File: src/rtl/hazard_unit_if.sv
`default_nettype none
// ============================================================================
//  Module      : hazard_unit_if
//  Description : Signal bundle between the pipeline datapath and the hazard
//                unit. The pipeline side (master) presents the decode-stage
//                operands, the load in ID/EX, branch resolution and memory
//                readiness. The hazard unit (slave) answers with stall,
//                register-enable and flush controls plus status/statistics.
//  Revision    : 1.0  initial release
// ----------------------------------------------------------------------------
//  Signals
//    ifid_opcode  [5:0]  opcode of the instruction being decoded
//    ifid_rs/rt   [4:0]  source registers of the IF/ID instruction
//    idex_memread        ID/EX instruction is a load
//    idex_rt      [4:0]  destination register of that load
//    branch_taken        branch resolved taken in the M stage
//    mem_busy            memory not ready
//    stall               forces a bubble into decode
//    pc_write            PC register enable
//    ifid_write          IF/ID register enable
//    flush_ifid/idex/exmem  pipeline register flushes
//    state        [1:0]  hazard FSM state (RUN/LDSTALL/MEMWAIT/FLUSH)
//    mem_timeout         sticky: memory busy for 255 consecutive cycles
//    stall_cycles [15:0] stall statistics (zero unless stats are built)
//    flush_count  [7:0]  flush statistics (zero unless stats are built)
// ============================================================================
interface hazard_unit_if;
    logic [5:0]  ifid_opcode;
    logic [4:0]  ifid_rs;
    logic [4:0]  ifid_rt;
    logic        idex_memread;
    logic [4:0]  idex_rt;
    logic        branch_taken;
    logic        mem_busy;

    logic        stall;
    logic        pc_write;
    logic        ifid_write;
    logic        flush_ifid;
    logic        flush_idex;
    logic        flush_exmem;
    logic [1:0]  state;
    logic        mem_timeout;
    logic [15:0] stall_cycles;
    logic [7:0]  flush_count;

    modport master (
        output ifid_opcode, ifid_rs, ifid_rt, idex_memread, idex_rt,
               branch_taken, mem_busy,
        input  stall, pc_write, ifid_write, flush_ifid, flush_idex,
               flush_exmem, state, mem_timeout, stall_cycles, flush_count
    );

    modport slave (
        input  ifid_opcode, ifid_rs, ifid_rt, idex_memread, idex_rt,
               branch_taken, mem_busy,
        output stall, pc_write, ifid_write, flush_ifid, flush_idex,
               flush_exmem, state, mem_timeout, stall_cycles, flush_count
    );
endinterface
`default_nettype wire

File: src/rtl/hazard_unit.sv
`default_nettype none
// ============================================================================
//  Module      : hazard_unit
//  Description : Pipeline hazard controller. Detects load-use hazards in
//                decode, freezes the front end while memory is busy, and
//                flushes the younger stages when a branch resolves taken.
//                A sticky timeout flags 255 consecutive memory-busy cycles.
//  Revision    : 1.0  initial release
// ----------------------------------------------------------------------------
//  Ports
//    clk    in   single clock, all state updates on the rising edge
//    reset  in   asynchronous, active-high; clears all state immediately
//    bus    slave modport of hazard_unit_if (see that file for signals)
//
//  Build option
//    HAZARD_STATS_EN  when defined, saturating stall_cycles / flush_count
//                     counters are built; otherwise both read constant 0.
// ============================================================================
module hazard_unit (
    input  wire logic     clk,
    input  wire logic     reset,
    hazard_unit_if.slave  bus
);

    // Opcodes whose rt field is a source operand
    localparam logic [5:0] c_OP_RTYPE = 6'h00;
    localparam logic [5:0] c_OP_BEQ   = 6'h04;
    localparam logic [5:0] c_OP_STB   = 6'h28;
    localparam logic [5:0] c_OP_STW   = 6'h2B;

    localparam logic [7:0] c_BUSY_MAX = 8'hFF;

    typedef enum logic [1:0] {
        S_RUN     = 2'd0,
        S_LDSTALL = 2'd1,
        S_MEMWAIT = 2'd2,
        S_FLUSH   = 2'd3
    } state_t;

    state_t     r_state;
    state_t     w_state_nxt;
    logic       w_uses_rt;
    logic       w_load_use;
    logic       w_lu_window;
    logic       w_stall;
    logic [7:0] r_busy_cnt;
    logic       r_mem_timeout;

    // ------------------------------------------------------------------
    // Load-use detection
    // ------------------------------------------------------------------
    always_comb begin
        w_uses_rt = 1'b0;
        case (bus.ifid_opcode)
            c_OP_RTYPE, c_OP_STB, c_OP_STW, c_OP_BEQ: w_uses_rt = 1'b1;
            default:                                  w_uses_rt = 1'b0;
        endcase
    end

    assign w_load_use = bus.idex_memread
                     && (bus.idex_rt != 5'd0)
                     && ((bus.idex_rt == bus.ifid_rs)
                         || (w_uses_rt && (bus.idex_rt == bus.ifid_rt)));

    // load_use is only meaningful when ID/EX and IF/ID hold real
    // instructions. In LDSTALL ID/EX is the inserted bubble and in FLUSH
    // IF/ID is a flushed bubble, so both mask it. The cycle in which
    // mem_busy drops out of MEMWAIT is the first cycle the frozen pipeline
    // moves again, so the hazard is evaluated there exactly as in RUN.
    assign w_lu_window = (r_state == S_RUN) || (r_state == S_MEMWAIT);

    // ------------------------------------------------------------------
    // FSM: next state and combinational controls
    // ------------------------------------------------------------------
    always_comb begin
        w_stall     = 1'b0;
        w_state_nxt = S_RUN;

        if (!reset) begin
            w_stall = bus.mem_busy
                   || (w_lu_window && w_load_use && !bus.branch_taken);
        end

        if (bus.branch_taken) begin
            w_state_nxt = S_FLUSH;
        end else if (bus.mem_busy) begin
            w_state_nxt = S_MEMWAIT;
        end else if (w_lu_window && w_load_use) begin
            w_state_nxt = S_LDSTALL;
        end else begin
            w_state_nxt = S_RUN;
        end
    end

    always_ff @(posedge clk or posedge reset) begin
        if (reset) begin
            r_state <= S_RUN;
        end else begin
            r_state <= w_state_nxt;
        end
    end

    // The branch target load must reach the PC even during a stall.
    assign bus.stall       = w_stall;
    assign bus.pc_write    = bus.branch_taken || !w_stall;
    assign bus.ifid_write  = !w_stall;
    assign bus.flush_ifid  = bus.branch_taken;
    assign bus.flush_idex  = bus.branch_taken;
    assign bus.flush_exmem = bus.branch_taken;
    assign bus.state       = r_state;

    // ------------------------------------------------------------------
    // Memory-busy watchdog: counts consecutive busy cycles, saturating.
    // The timeout is raised on the edge that brings the count to 255.
    // ------------------------------------------------------------------
    always_ff @(posedge clk or posedge reset) begin
        if (reset) begin
            r_busy_cnt    <= 8'd0;
            r_mem_timeout <= 1'b0;
        end else if (bus.mem_busy) begin
            if (r_busy_cnt != c_BUSY_MAX) begin
                r_busy_cnt <= r_busy_cnt + 8'd1;
            end
            if (r_busy_cnt >= (c_BUSY_MAX - 8'd1)) begin
                r_mem_timeout <= 1'b1;
            end
        end else begin
            r_busy_cnt <= 8'd0;
        end
    end

    assign bus.mem_timeout = r_mem_timeout;

    // ------------------------------------------------------------------
    // Optional statistics
    // ------------------------------------------------------------------
`ifdef HAZARD_STATS_EN
    logic [15:0] r_stall_cycles;
    logic [7:0]  r_flush_count;

    always_ff @(posedge clk or posedge reset) begin
        if (reset) begin
            r_stall_cycles <= 16'd0;
            r_flush_count  <= 8'd0;
        end else begin
            if (w_stall && (r_stall_cycles != 16'hFFFF)) begin
                r_stall_cycles <= r_stall_cycles + 16'd1;
            end
            if (bus.branch_taken && (r_flush_count != 8'hFF)) begin
                r_flush_count <= r_flush_count + 8'd1;
            end
        end
    end

    assign bus.stall_cycles = r_stall_cycles;
    assign bus.flush_count  = r_flush_count;
`else
    assign bus.stall_cycles = 16'd0;
    assign bus.flush_count  = 8'd0;
`endif

endmodule
`default_nettype wire

File: src/flat_wrapper.sv
// flat-port wrapper written by rule: the top's interface ports become plain ports
module hazard_unit_flat 
  (clk, reset, bus_ifid_opcode, bus_ifid_rs, bus_ifid_rt, bus_idex_memread, bus_idex_rt, bus_branch_taken, bus_mem_busy, bus_stall, bus_pc_write, bus_ifid_write, bus_flush_ifid, bus_flush_idex, bus_flush_exmem, bus_state, bus_mem_timeout, bus_stall_cycles, bus_flush_count);
  hazard_unit_if bus_i ();
  input  wire logic clk;
  input  wire logic reset;
  input wire logic [$bits(bus_i.ifid_opcode)-1:0] bus_ifid_opcode;
  input wire logic [$bits(bus_i.ifid_rs)-1:0] bus_ifid_rs;
  input wire logic [$bits(bus_i.ifid_rt)-1:0] bus_ifid_rt;
  input wire logic [$bits(bus_i.idex_memread)-1:0] bus_idex_memread;
  input wire logic [$bits(bus_i.idex_rt)-1:0] bus_idex_rt;
  input wire logic [$bits(bus_i.branch_taken)-1:0] bus_branch_taken;
  input wire logic [$bits(bus_i.mem_busy)-1:0] bus_mem_busy;
  output wire logic [$bits(bus_i.stall)-1:0] bus_stall;
  output wire logic [$bits(bus_i.pc_write)-1:0] bus_pc_write;
  output wire logic [$bits(bus_i.ifid_write)-1:0] bus_ifid_write;
  output wire logic [$bits(bus_i.flush_ifid)-1:0] bus_flush_ifid;
  output wire logic [$bits(bus_i.flush_idex)-1:0] bus_flush_idex;
  output wire logic [$bits(bus_i.flush_exmem)-1:0] bus_flush_exmem;
  output wire logic [$bits(bus_i.state)-1:0] bus_state;
  output wire logic [$bits(bus_i.mem_timeout)-1:0] bus_mem_timeout;
  output wire logic [$bits(bus_i.stall_cycles)-1:0] bus_stall_cycles;
  output wire logic [$bits(bus_i.flush_count)-1:0] bus_flush_count;
  assign bus_i.ifid_opcode = bus_ifid_opcode;
  assign bus_i.ifid_rs = bus_ifid_rs;
  assign bus_i.ifid_rt = bus_ifid_rt;
  assign bus_i.idex_memread = bus_idex_memread;
  assign bus_i.idex_rt = bus_idex_rt;
  assign bus_i.branch_taken = bus_branch_taken;
  assign bus_i.mem_busy = bus_mem_busy;
  assign bus_stall = bus_i.stall;
  assign bus_pc_write = bus_i.pc_write;
  assign bus_ifid_write = bus_i.ifid_write;
  assign bus_flush_ifid = bus_i.flush_ifid;
  assign bus_flush_idex = bus_i.flush_idex;
  assign bus_flush_exmem = bus_i.flush_exmem;
  assign bus_state = bus_i.state;
  assign bus_mem_timeout = bus_i.mem_timeout;
  assign bus_stall_cycles = bus_i.stall_cycles;
  assign bus_flush_count = bus_i.flush_count;
  hazard_unit u_core (.clk(clk), .reset(reset), .bus(bus_i));
endmodule
File: config.mk
export PLATFORM = ihp-sg13g2
export DESIGN_NAME = hazard_unit_flat
export DESIGN_NICKNAME = d
export VERILOG_FILES = /design/src/rtl/hazard_unit_if.sv /design/src/rtl/hazard_unit.sv /design/src/flat_wrapper.sv
export SDC_FILE = /design/constraint.sdc
export NUM_CORES = 1
export LEC_CHECK = 0
export ABC_AREA = 1
export BUFFER_PORTS_ARGS = -buffer_cell sg13g2_buf_2
export CAP_MARGIN = 20
export CELL_PAD_IN_SITES_DETAIL_PLACEMENT = 0
export CELL_PAD_IN_SITES_GLOBAL_PLACEMENT = 1
export CORE_AREA = 18 18 92 95
export CTS_CLUSTER_DIAMETER = 150
export DETAILED_ROUTE_END_ITERATION = 16
export DIE_AREA = 0 0 110 113
export MAX_ROUTING_LAYER = Metal4
export PLACE_DENSITY_LB_ADDON = 0.3
export SYNTH_ARGS = -nofsm -noshare
export SYNTH_HDL_FRONTEND = slang
export SYNTH_SLANG_ARGS = --single-unit
File: constraint.sdc
create_clock -name clk -period 1.4 [get_ports clk]
set_clock_uncertainty 0.2 [all_clocks]
set_input_delay 0.14 -clock clk [delete_from_list [all_inputs] [get_ports clk]]
set_output_delay 0.14 -clock clk [all_outputs]
set_load 0.02 [all_outputs]
==> results by group, run 1 <==
STA
  • Final period utilization: 88.2%
  • Final critical path time including I/O delays and setup: about 1200 ps
  • Worst Hold Slack: 39.7 ps
  • Worst Tran Pin Value: 231 ps
  • Upper clock frequency limit: between 800 and 900 MHz
  • Final Slew Violations: 0
  • Count of final setup violators: 0
  • Number of max-fanout violations in the final report: 0
  • Relative slew margins: approximately nine tenths
  • Total Negative Setup Slacks: 0 ps
  • RSZ-0062 raised after global routing: no
  • Crit path setup slack, layout: 165 ps
  • Number of hold-slack violations in the final timing report: 0

Clock network
  • CTS H-tree lvls: 1
  • Maximum clock insertion buffer count: 2
  • Number of buffers inserted by post-CTS setup repair: 0
  • Post-cts resize count: 0
  • Clock Pin Slew Worst Setup and Hold Paths: about 40 ps
  • CTS tree: done
  • Number of clock sinks: 11
  • Clock root buffer: sg13g2_buf_4
  • Number of buffers created by CTS: 3
  • Worst skew pair latency: 170 ps
  • Post-cts hold buffer count: 1

Detailed routing
  • Number of DRC markers after the initial detailed-route iteration: 33
  • Final routed DRC violation total: 0
  • Final routed wirelength across all metal layers: approximately 3300 µm
  • WL per Instance: 21.0 µm
  • Post-route antenna net violation count: 0
  • Via-to-Cell Ratio: 4.57
  • Detailed-router iteration count before antenna repair: 4
  • Via count: 727

Finish
  • Proportion of layout cells with a drive suffix above 1: 32.1%
  • Count of filler cells inserted in the layout: 387
  • End-of-flow core utilization: 33.4%
  • Area used by multi-input combinational logic: 655 µm²
  • FF+latch area: 539 µm²
  • Total inserted antenna cells: 0
  • Final #Nets: 186
  • Commonest non-fill, non-tap cell in the layout: sg13g2_buf_2
  • Synthesis-to-finish area growth: 22.1%
  • Most used cells in the layout excluding fill and tap cells: sg13g2_buf_2 (34), sg13g2_tielo (24), sg13g2_nand2_1 (18)

Global route
  • Congestion Overflow GR: 0
  • Wire length of the first global-routing pass: 5120 µm
  • Antenna violations before repair: 0
  • Number of global-route vias before repair: 809
  • Global Route Usage Sum: under 10%
  • Largest net degree at the start of global routing: 9

Hold path
  • Hold Crit Class: in2reg

Place
  • DP HPWL: around 3000 µm
  • GP Congestion: 0.676
  • IO Port Bufs: 34
  • Post-Place Worst Slack: 147 ps

Synthesis
  • Cell Area, Synth: 1520 µm²
  • Number of distinct library cells after synthesis: 25
  • Portion of synthesized cell area occupied by the leading cell type: ~35%
  • Post-synthesis cell type with the largest combined area: sg13g2_dfrbpq_1
  • Synthesized area divided by synthesized cell count: 12.4 µm²
  • Number of synthesized register bits: 11
  • Portion of the post-synthesis area used by sequential elements: a little over a third
  • Synth area leaders: sg13g2_dfrbpq_1 (35%), sg13g2_buf_1 (13%), sg13g2_nand2_1 (8.6%), sg13g2_o21ai_1 (5.4%), sg13g2_xnor2_1 (4.8%)
  • Number of warnings issued by yosys: 1
  • Number of instances in the synthesized netlist: 123

Power and ir drop
  • Overall power consumption: 0.705 mW
  • Static leakage: 235 nW
  • Power density normalized to cell area: 380 nW/µm²
  • Reported net switching power: 0.148 mW
  • Combinational share of power: 16.9%
  • Part of the total power dissipated in the clock network: 21.4%
  • Maximum ir drop on the vdd rail: 1.93 mV
  • Internal power of the cells: between 0.5 and 0.6 mW
  • Sequential share of power: between 60% and 70%
  • Switching share of total power: 21.1%

Die
  • Placement Rows: 20
  • Height of the die: 113 µm
  • I/O pin cnt: 59
  • Area of the die: 12400 µm²
  • Starting utilization of the core area: 27.4%
  • Core ar.: about 5600 µm²
  • Width of the die: 110 µm
  • Count of inserted tapcells: 0

Worst setup path
  • Maximum net fanout on the critical path: 2
  • Endpoint required time on the critical path: 1060 ps
  • Worst setup EP type: primary output
  • Signal arrival time at the worst endpoint: 900 ps
  • Worst setup path class: in2out
  • Type of origin of the critical path: input pin

Job
  • Maximum capacitance violations: 0

Outcome
  • Outcome: complete, no violations
==> cell type report <==
class                           count  area share (%)
Clock inverter                      1           0.293
Sequential cell                    11            29.0
Multi-Input combinational cell     68            35.3
Timing Repair Buffer               37            18.3
Tie cell                           24            9.38
Inverter                           15            5.38
Clock buffer                        3            2.35
==> power by group through the flow <==
| stage | Clock (mW) | Sequential, mW | Combinational, mW |
|---|---|---|---|
| 6_report | 0.151 | 0.435 | 0.119 |
| 5_1_grt | 0.167 | 0.435 | 0.132 |
| 4_1_cts | 0.153 | 0.435 | 0.118 |
| 3_5_place_dp | 0 | 0.440 | 0.116 |
| 3_3_place_gp | 0 | 0.440 | 0.115 |
| 2_1_floorplan | 0 | 0.441 | 0.0863 |
==> worst max-delay path, stage by stage <==
cell             delay (ps)
sg13g2_buf_2             60
sg13g2_inv_1             30
sg13g2_nand2_1           30
sg13g2_nand2b_1          60
sg13g2_nor2_1            60
sg13g2_nor2b_1          100
sg13g2_nand2_1           60
sg13g2_nand2_1           40
sg13g2_nand2_1           70
sg13g2_nand2_1           70
sg13g2_nand3_1           80
sg13g2_buf_2            110
==> synthesized netlist by cell type <==
master and instances:
sg13g2_a21oi_1 4, sg13g2_a21oi_2 1, sg13g2_a22oi_1 2, sg13g2_buf_1 27, sg13g2_buf_8 1, sg13g2_dfrbpq_1 11, sg13g2_inv_1 11, sg13g2_inv_2 3
sg13g2_inv_8 1, sg13g2_nand2_1 18, sg13g2_nand2_2 3, sg13g2_nand2b_1 4, sg13g2_nand3_1 5, sg13g2_nand3b_1 1, sg13g2_nand4_1 1, sg13g2_nor2_1 5
sg13g2_nor2_2 4, sg13g2_nor2b_1 1, sg13g2_nor3_1 1, sg13g2_nor4_2 1, sg13g2_o21ai_1 9, sg13g2_or2_2 1, sg13g2_tielo 1, sg13g2_xnor2_1 5
sg13g2_xor2_1 2
==> stage by stage <==
step	instances	instance area, µm²
floorplan	146	1690
global placement	154	1790
detailed placement	154	1790
CTS	159	1860
global route	159	1860
finish	159	1860
==> sequential cells by signal, indices dropped and copies added (netlist names) <==
signal	cells
u_core.bus.state	2
u_core.r_busy_cnt	8
u_core.bus.mem_timeout	1
==> cell families after synthesis <==
| logic type | count (synthesis) | synth area share [%] |
|---|---|---|
| AND/OR/NAND/NOR | 45 | 26.3 |
| AO/OA/AOI/OAI | 16 | 10.1 |
| other | 1 | 0.477 |
| buffers and inverters | 43 | 21.0 |
| XOR/XNOR | 7 | 6.68 |
| flip-flops | 11 | 35.4 |
==> per-layer routing <==
layer / track usage [%] / wire (µm) / up-vias
Metal2: 8.96 / 1790 / 312
Metal3: 6.30 / 1530 / 2
Metal1: - / - / 413
Metal4: 0 / 13 / 0
Metal5: - / 0 / -
==> final timing paths <==
kind / end / slack (ps) / from / cells after the start
max in group asynchronous: u_core.r_busy_cnt[3] / 620 / reset / 3
min in group asynchronous: u_core.r_busy_cnt[6] / 80 / reset / 2
worst max register to register: u_core.r_busy_cnt[7] / 240 / u_core.r_busy_cnt[0] / 10
worst max-delay path: bus_pc_write / 160 / bus_ifid_rt[2] / 12
worst min register to register: u_core.r_busy_cnt[7] / 100 / u_core.r_busy_cnt[7] / 2
worst min-delay path: u_core.bus.state[0] / 40 / bus_idex_memread / 5
Power figures use the tool's default switching activity.
==> inputs of run 2 (changes only) <==
Settings changed: CTS_BUF_LIST set to sg13g2_buf_16.
==> run 2 against run 1 <==
  * Flip-flop and latch count is the same
  * Sequential power is essentially flat
  * Sequential share of layout area shrank 1.1 points
  * Design area grew 4.1%
  * Critical path type unchanged
  * Largest cell class unchanged
  * Largest power group unchanged
  * Highest routed layer is now Metal3
==> results by group, run 2 (synthesis gave the netlist of run 1 again) <==
Detailed routing
  • Detailed-router iteration count before antenna repair: 4
  • Final routed wirelength across all metal layers: 3350 µm
  • WL per Instance: 21.2 µm
  • Via-to-Cell Ratio: ~4.6
  • Via count: ~730
  • Final routed DRC violation total: 0
  • Number of DRC markers after the initial detailed-route iteration: 27
  • Post-route antenna net violation count: 0

Place
  • Placed insts: 154
  • DP HPWL: approximately 2900 µm
  • Placed cell area: about 1800 µm²
  • IO Port Bufs: 34
  • GP Congestion: 0.676

Global route
  • Antenna violations before repair: 0
  • Number of global-route vias before repair: between 800 and 900
  • Largest net degree at the start of global routing: 9
  • Wire length of the first global-routing pass: around 5100 µm
  • Global Route Usage Sum: under 10%
  • Congestion Overflow GR: 0

Finish
  • Non-Filler Instances: around 160
  • Total inserted antenna cells: 0
  • Area used by multi-input combinational logic: 655 µm²
  • Commonest non-fill, non-tap cell in the layout: sg13g2_buf_2
  • Design area: 1930 µm²
  • Largest register FFs: 8
  • Synthesis-to-finish area growth: 27.1%
  • Proportion of layout cells with a drive suffix above 1: 32.3%
  • Most used cells in the layout excluding fill and tap cells: sg13g2_buf_2 (34), sg13g2_tielo (24), sg13g2_nand2_1 (18)
  • FF+latch area: between 500 and 600 µm²
  • Final #Nets: 185
  • End-of-flow core utilization: a little over a third
  • Register name with the most flops: u_core.r_busy_cnt
  • Count of filler cells inserted in the layout: 380

Die
  • Starting utilization of the core area: 27.4%
  • Width of the die: 110 µm
  • Height of the die: 113 µm
  • Count of inserted tapcells: 0
  • Area of the die: 12400 µm²
  • Core ar.: 5550 µm²
  • Placement Rows: 20
  • I/O pin cnt: 59

Worst setup path
  • Crit-path max cell delay: 110 ps
  • Cell family contributing the most delay on the critical path: simple AND/OR/NAND/NOR gates
  • Endpoint required time on the critical path: about 1100 ps
  • R2R depth: 10
  • Worst setup EP type: primary output
  • Slowest CP cell: sg13g2_buf_2
  • Worst setup path class: in2out
  • Type of origin of the critical path: input pin
  • CP bufs+invs: 2
  • Maximum net fanout on the critical path: 4
  • Signal arrival time at the worst endpoint: 900 ps
  • Critical path depth in cells: 11
  • Cell repeated most along the worst path: sg13g2_nand2_1
  • Cells traversed along the worst timing path: buf_2 -> nand2_1 -> nand2b_1 -> nor2_1 -> nor2b_1 -> nand2_1 -> nand2_1 -> nand2_1 -> nand2_1 -> nand3_1 -> buf_2

STA
  • Worst Tran Pin Value: approximately 230 ps
  • Count of final setup violators: 0
  • Upper clock frequency limit: 808 MHz
  • Relative slew margins: 90.7%
  • Number of hold-slack violations in the final timing report: 0
  • RSZ-0062 raised after global routing: no
  • Final Slew Violations: 0
  • Total Negative Setup Slacks: 0 ps
  • Number of max-fanout violations in the final report: 0
  • Final critical path time including I/O delays and setup: roughly 1200 ps
  • Final period utilization: 88.4%

Hold path
  • Min-Delay Path Depth: 3
  • Hold Crit Class: in2reg

Clock network
  • Clock root buffer: sg13g2_buf_16
  • CTS H-tree lvls: 1
  • CTS tree: done
  • Number of buffers inserted by post-CTS setup repair: 0
  • Number of clock sinks: 11
  • Number of buffers created by CTS: 3
  • Post-cts resize count: 0
  • Maximum clock insertion buffer count: 2
  • Worst skew pair latency: roughly 120 ps
  • Post-cts hold buffer count: 0
  • Clock Pin Slew Worst Setup and Hold Paths: approximately 20 ps

Power and ir drop
  • Power density normalized to cell area: ~500 nW/µm²
  • Maximum ir drop on the vdd rail: roughly 3 mV
  • Overall power consumption: ~0.97 mW
  • Static leakage: 233 nW

Outcome
  • Outcome: complete, no violations

Job
  • Maximum capacitance violations: 0
==> run 2: changes by cell type in the layout (fill, tap and decap cells not counted), sizes merged <==
cell and delta:
dlygate4sd3 -1
==> run 2: worst paths after layout <==
path	end	start	slack [ps]
max reg2reg	u_core.r_busy_cnt[7]	u_core.r_busy_cnt[0]	250
max in group asynchronous	u_core.r_busy_cnt[3]	reset	560
min	u_core.bus.state[0]	bus_branch_taken	40
min in group asynchronous	u_core.r_busy_cnt[6]	reset	140
min reg2reg	u_core.r_busy_cnt[7]	u_core.r_busy_cnt[7]	90
max	bus_pc_write	bus_idex_rt[2]	160
==> run 2: layout make-up <==
class	instances	share of cell area, %
timing repair buffer	36	16.7
clock inverter	1	0.282
tie	24	9.01
multi-input combinational	68	33.9
inverter	15	5.16
clock buffer	3	7.04
sequential	11	27.9
==> run 2: per-stage QoR <==
step | hold WS, ps | setup slack (ps)
after floorplan | 64.9 | 279
after CTS | 45.1 | 144
after global placement | 83.9 | 165
final | 44.9 | 162
after global routing | 73.3 | 29.3
after detailed placement | 90.1 | 147
==> run 2: worst reg2reg max path: stages (launching register included) <==
cell,delay [ps]
sg13g2_dfrbpq_1,220
sg13g2_nand2_2,90
sg13g2_nor2_2,60
sg13g2_inv_2,40
sg13g2_nor2_2,80
sg13g2_inv_2,60
sg13g2_nor2_2,60
sg13g2_nand2_1,70
sg13g2_inv_2,40
sg13g2_a21oi_2,60
sg13g2_nor2_2,40
==> run 2: metal layers <==
metal   track usage [%]  wire length, µm  up-vias  share of wire, %
Metal2             9.16             1820      318                54
Metal4                0                0        0                 0
Metal5                -                0        -                 0
Metal3             6.33             1530        0                46
Metal1                -                -      411                 -
==> run 2: report_power, final <==
part	total, mW	switching, mW	internal, mW
sequential	0.437	0.00487	0.432
clock	0.415	0.101	0.314
combinational	0.118	0.0738	0.0440
==> inputs of run 3 (changes only) <==
Settings changed: PLACE_DENSITY_LB_ADDON 0.3 to 0.08.
==> run 3 against run 2 <==
  * Global-route usage increased by 0.071 points
  * Non-clock buffer count unchanged
  * Sequential power hardly changed
  * Combinational power hardly changed
  * Final cell count is the same
  * Count of clock-buffer cells in the layout unchanged
  * Utilization unchanged
  * Register-to-register slack about the same
==> results by group, run 3 (synthesis gave the netlist of run 1 again) <==
Outcome
  • Outcome: complete, no violations

Clock network
  • Post-cts hold buffer count: 0
  • Clock root buffer: sg13g2_buf_16
  • Maximum clock insertion buffer count: 2
  • Worst skew pair latency: 120 ps
  • CTS tree: done
  • Post-cts resize count: 0
  • Number of buffers created by CTS: 3
  • CTS H-tree lvls: 1
  • Clock Pin Slew Worst Setup and Hold Paths: around 20 ps
  • Number of clock sinks: 11
  • Number of buffers inserted by post-CTS setup repair: 0

Worst setup path
  • Crit-path max cell delay: 110 ps
  • Signal arrival time at the worst endpoint: 900 ps
  • Cells traversed along the worst timing path: buf_2 -> inv_1 -> nand2_1 -> nand2b_1 -> nor2_1 -> nor2b_1 -> nand2_1 -> nand2_1 -> nand2_1 -> nand2_1 -> nand3_1 -> buf_2
  • Crit Reg-Reg Startpoint: u_core.r_busy_cnt[1]
  • Worst setup path class: in2out
  • Endpoint required time on the critical path: approximately 1100 ps
  • Startpoint of the worst setup timing path: bus_ifid_rt[2]
  • Terminus of the critical flop-to-flop path: u_core.r_busy_cnt[7]
  • Maximum net fanout on the critical path: 2
  • Slack of the worst reg-to-reg path: 250 ps
  • End point of the critical path: bus_pc_write
  • Type of origin of the critical path: input pin
  • Worst setup EP type: primary output
  • Cell repeated most along the worst path: sg13g2_nand2_1
  • Slowest CP cell: sg13g2_buf_2
  • R2R depth: 5

STA
  • Worst Tran Pin Value: 201 ps
  • Number of hold-slack violations in the final timing report: 0
  • Total Negative Setup Slacks: 0 ps
  • Crit path setup slack, layout: between 150 and 200 ps
  • Number of max-fanout violations in the final report: 0
  • Final critical path time including I/O delays and setup: 1240 ps
  • Final period utilization: 88.9%
  • Count of final setup violators: 0
  • RSZ-0062 raised after global routing: no
  • Relative slew margins: 92.0%
  • Final Slew Violations: 0
  • Upper clock frequency limit: approximately 800 MHz

Finish
  • Total inserted antenna cells: 0
  • Final #Nets: 185
  • Synthesis-to-finish area growth: 27.1%
  • Largest register FFs: 8
  • Most used cells in the layout excluding fill and tap cells: sg13g2_buf_2 (34), sg13g2_tielo (24), sg13g2_nand2_1 (18)
  • Design area: 1930 µm²
  • Register name with the most flops: u_core.r_busy_cnt
  • Proportion of layout cells with a drive suffix above 1: 32.3%
  • Commonest non-fill, non-tap cell in the layout: sg13g2_buf_2
  • Non-Filler Instances: 158

Detailed routing
  • Post-route antenna net violation count: 0
  • WL per Instance: around 21 µm
  • Detailed-router iteration count before antenna repair: 2
  • Via-to-Cell Ratio: 4.46
  • Number of DRC markers after the initial detailed-route iteration: 38
  • Final routed wirelength across all metal layers: 3330 µm
  • Final routed DRC violation total: 0
  • Via count: 704

Place
  • Placed cell area: 1790 µm²
  • Placed insts: 154
  • DP HPWL: 2930 µm
  • GP Congestion: 0.645
  • Post-Place Worst Slack: around 140 ps
  • IO Port Bufs: 34

Die
  • Core ar.: 5550 µm²
  • Height of the die: 113 µm
  • Area of the die: 12400 µm²
  • Starting utilization of the core area: 27.4%
  • I/O pin cnt: 59
  • Width of the die: ~110 µm
  • Placement Rows: 20
  • Count of inserted tapcells: 0

Global route
  • Antenna violations before repair: 0
  • Global Route Usage Sum: 5.38%
  • Wire length of the first global-routing pass: 5070 µm
  • Largest net degree at the start of global routing: 9
  • Number of global-route vias before repair: 778
  • Congestion Overflow GR: 0

Job
  • Maximum capacitance violations: 0

Hold path
  • Min-Delay Path Depth: 3
  • Hold Crit Class: in2reg

Power and ir drop
  • Maximum ir drop on the vdd rail: 4.40 mV
  • Overall power consumption: a little under 1 mW
  • Static leakage: 232 nW
  • Power density normalized to cell area: 501 nW/µm²
[run 3: cell counts in the layout (fill, tap and decap cells not counted)]
No cell type changed its count.
[run 3: through the flow]
stage | hold WS (ps) | util (%)
after floorplan | 64.9 | -
after global placement | 75.3 | 32.3
after detailed placement | 77.1 | 32.3
after CTS | 46.5 | 34.8
after global routing | 64.3 | 34.8
final | 50.0 | 34.8
[run 3: critical path, delay by kind of cell]
kind	cells	cell delay, ps
simple gates	9	570
buf+inv	3	200
[run 3: layer usage]
metal   routed length, µm  vias to the layer above  GRT usage [%]
Metal1                  -                      412              -
Metal2               2060                      290           11.3
Metal3               1260                        2           5.01
Metal4                  5                        0              0
Metal5                  0                        -              -
[run 3: worst min path at each step]
stage / from / to / slack, ps
floorplan: u_core.r_busy_cnt[7] / u_core.r_busy_cnt[7] / 60
global placement: u_core.r_busy_cnt[7] / u_core.r_busy_cnt[7] / 80
detailed placement: u_core.r_busy_cnt[7] / u_core.r_busy_cnt[7] / 80
CTS: bus_branch_taken / u_core.bus.state[1] / 50
global route: bus_branch_taken / u_core.bus.state[1] / 60
finish: bus_branch_taken / u_core.bus.state[1] / 50
[run 3: layout make-up]
type,instances,area [µm²]
clock buffers,3,136
tie cells,24,174
repair buffers,36,323
flip-flops and latches,11,539
clock inverters,1,5.44
inverters,15,99.8
multi-input cells,68,655
fillers,381,3620
[run 3: power breakdown]
group,internal (mW),switching [mW]
registers,0.432,0.00479
clock network,0.314,0.0993
logic,0.0440,0.0733
total,0.790,0.177
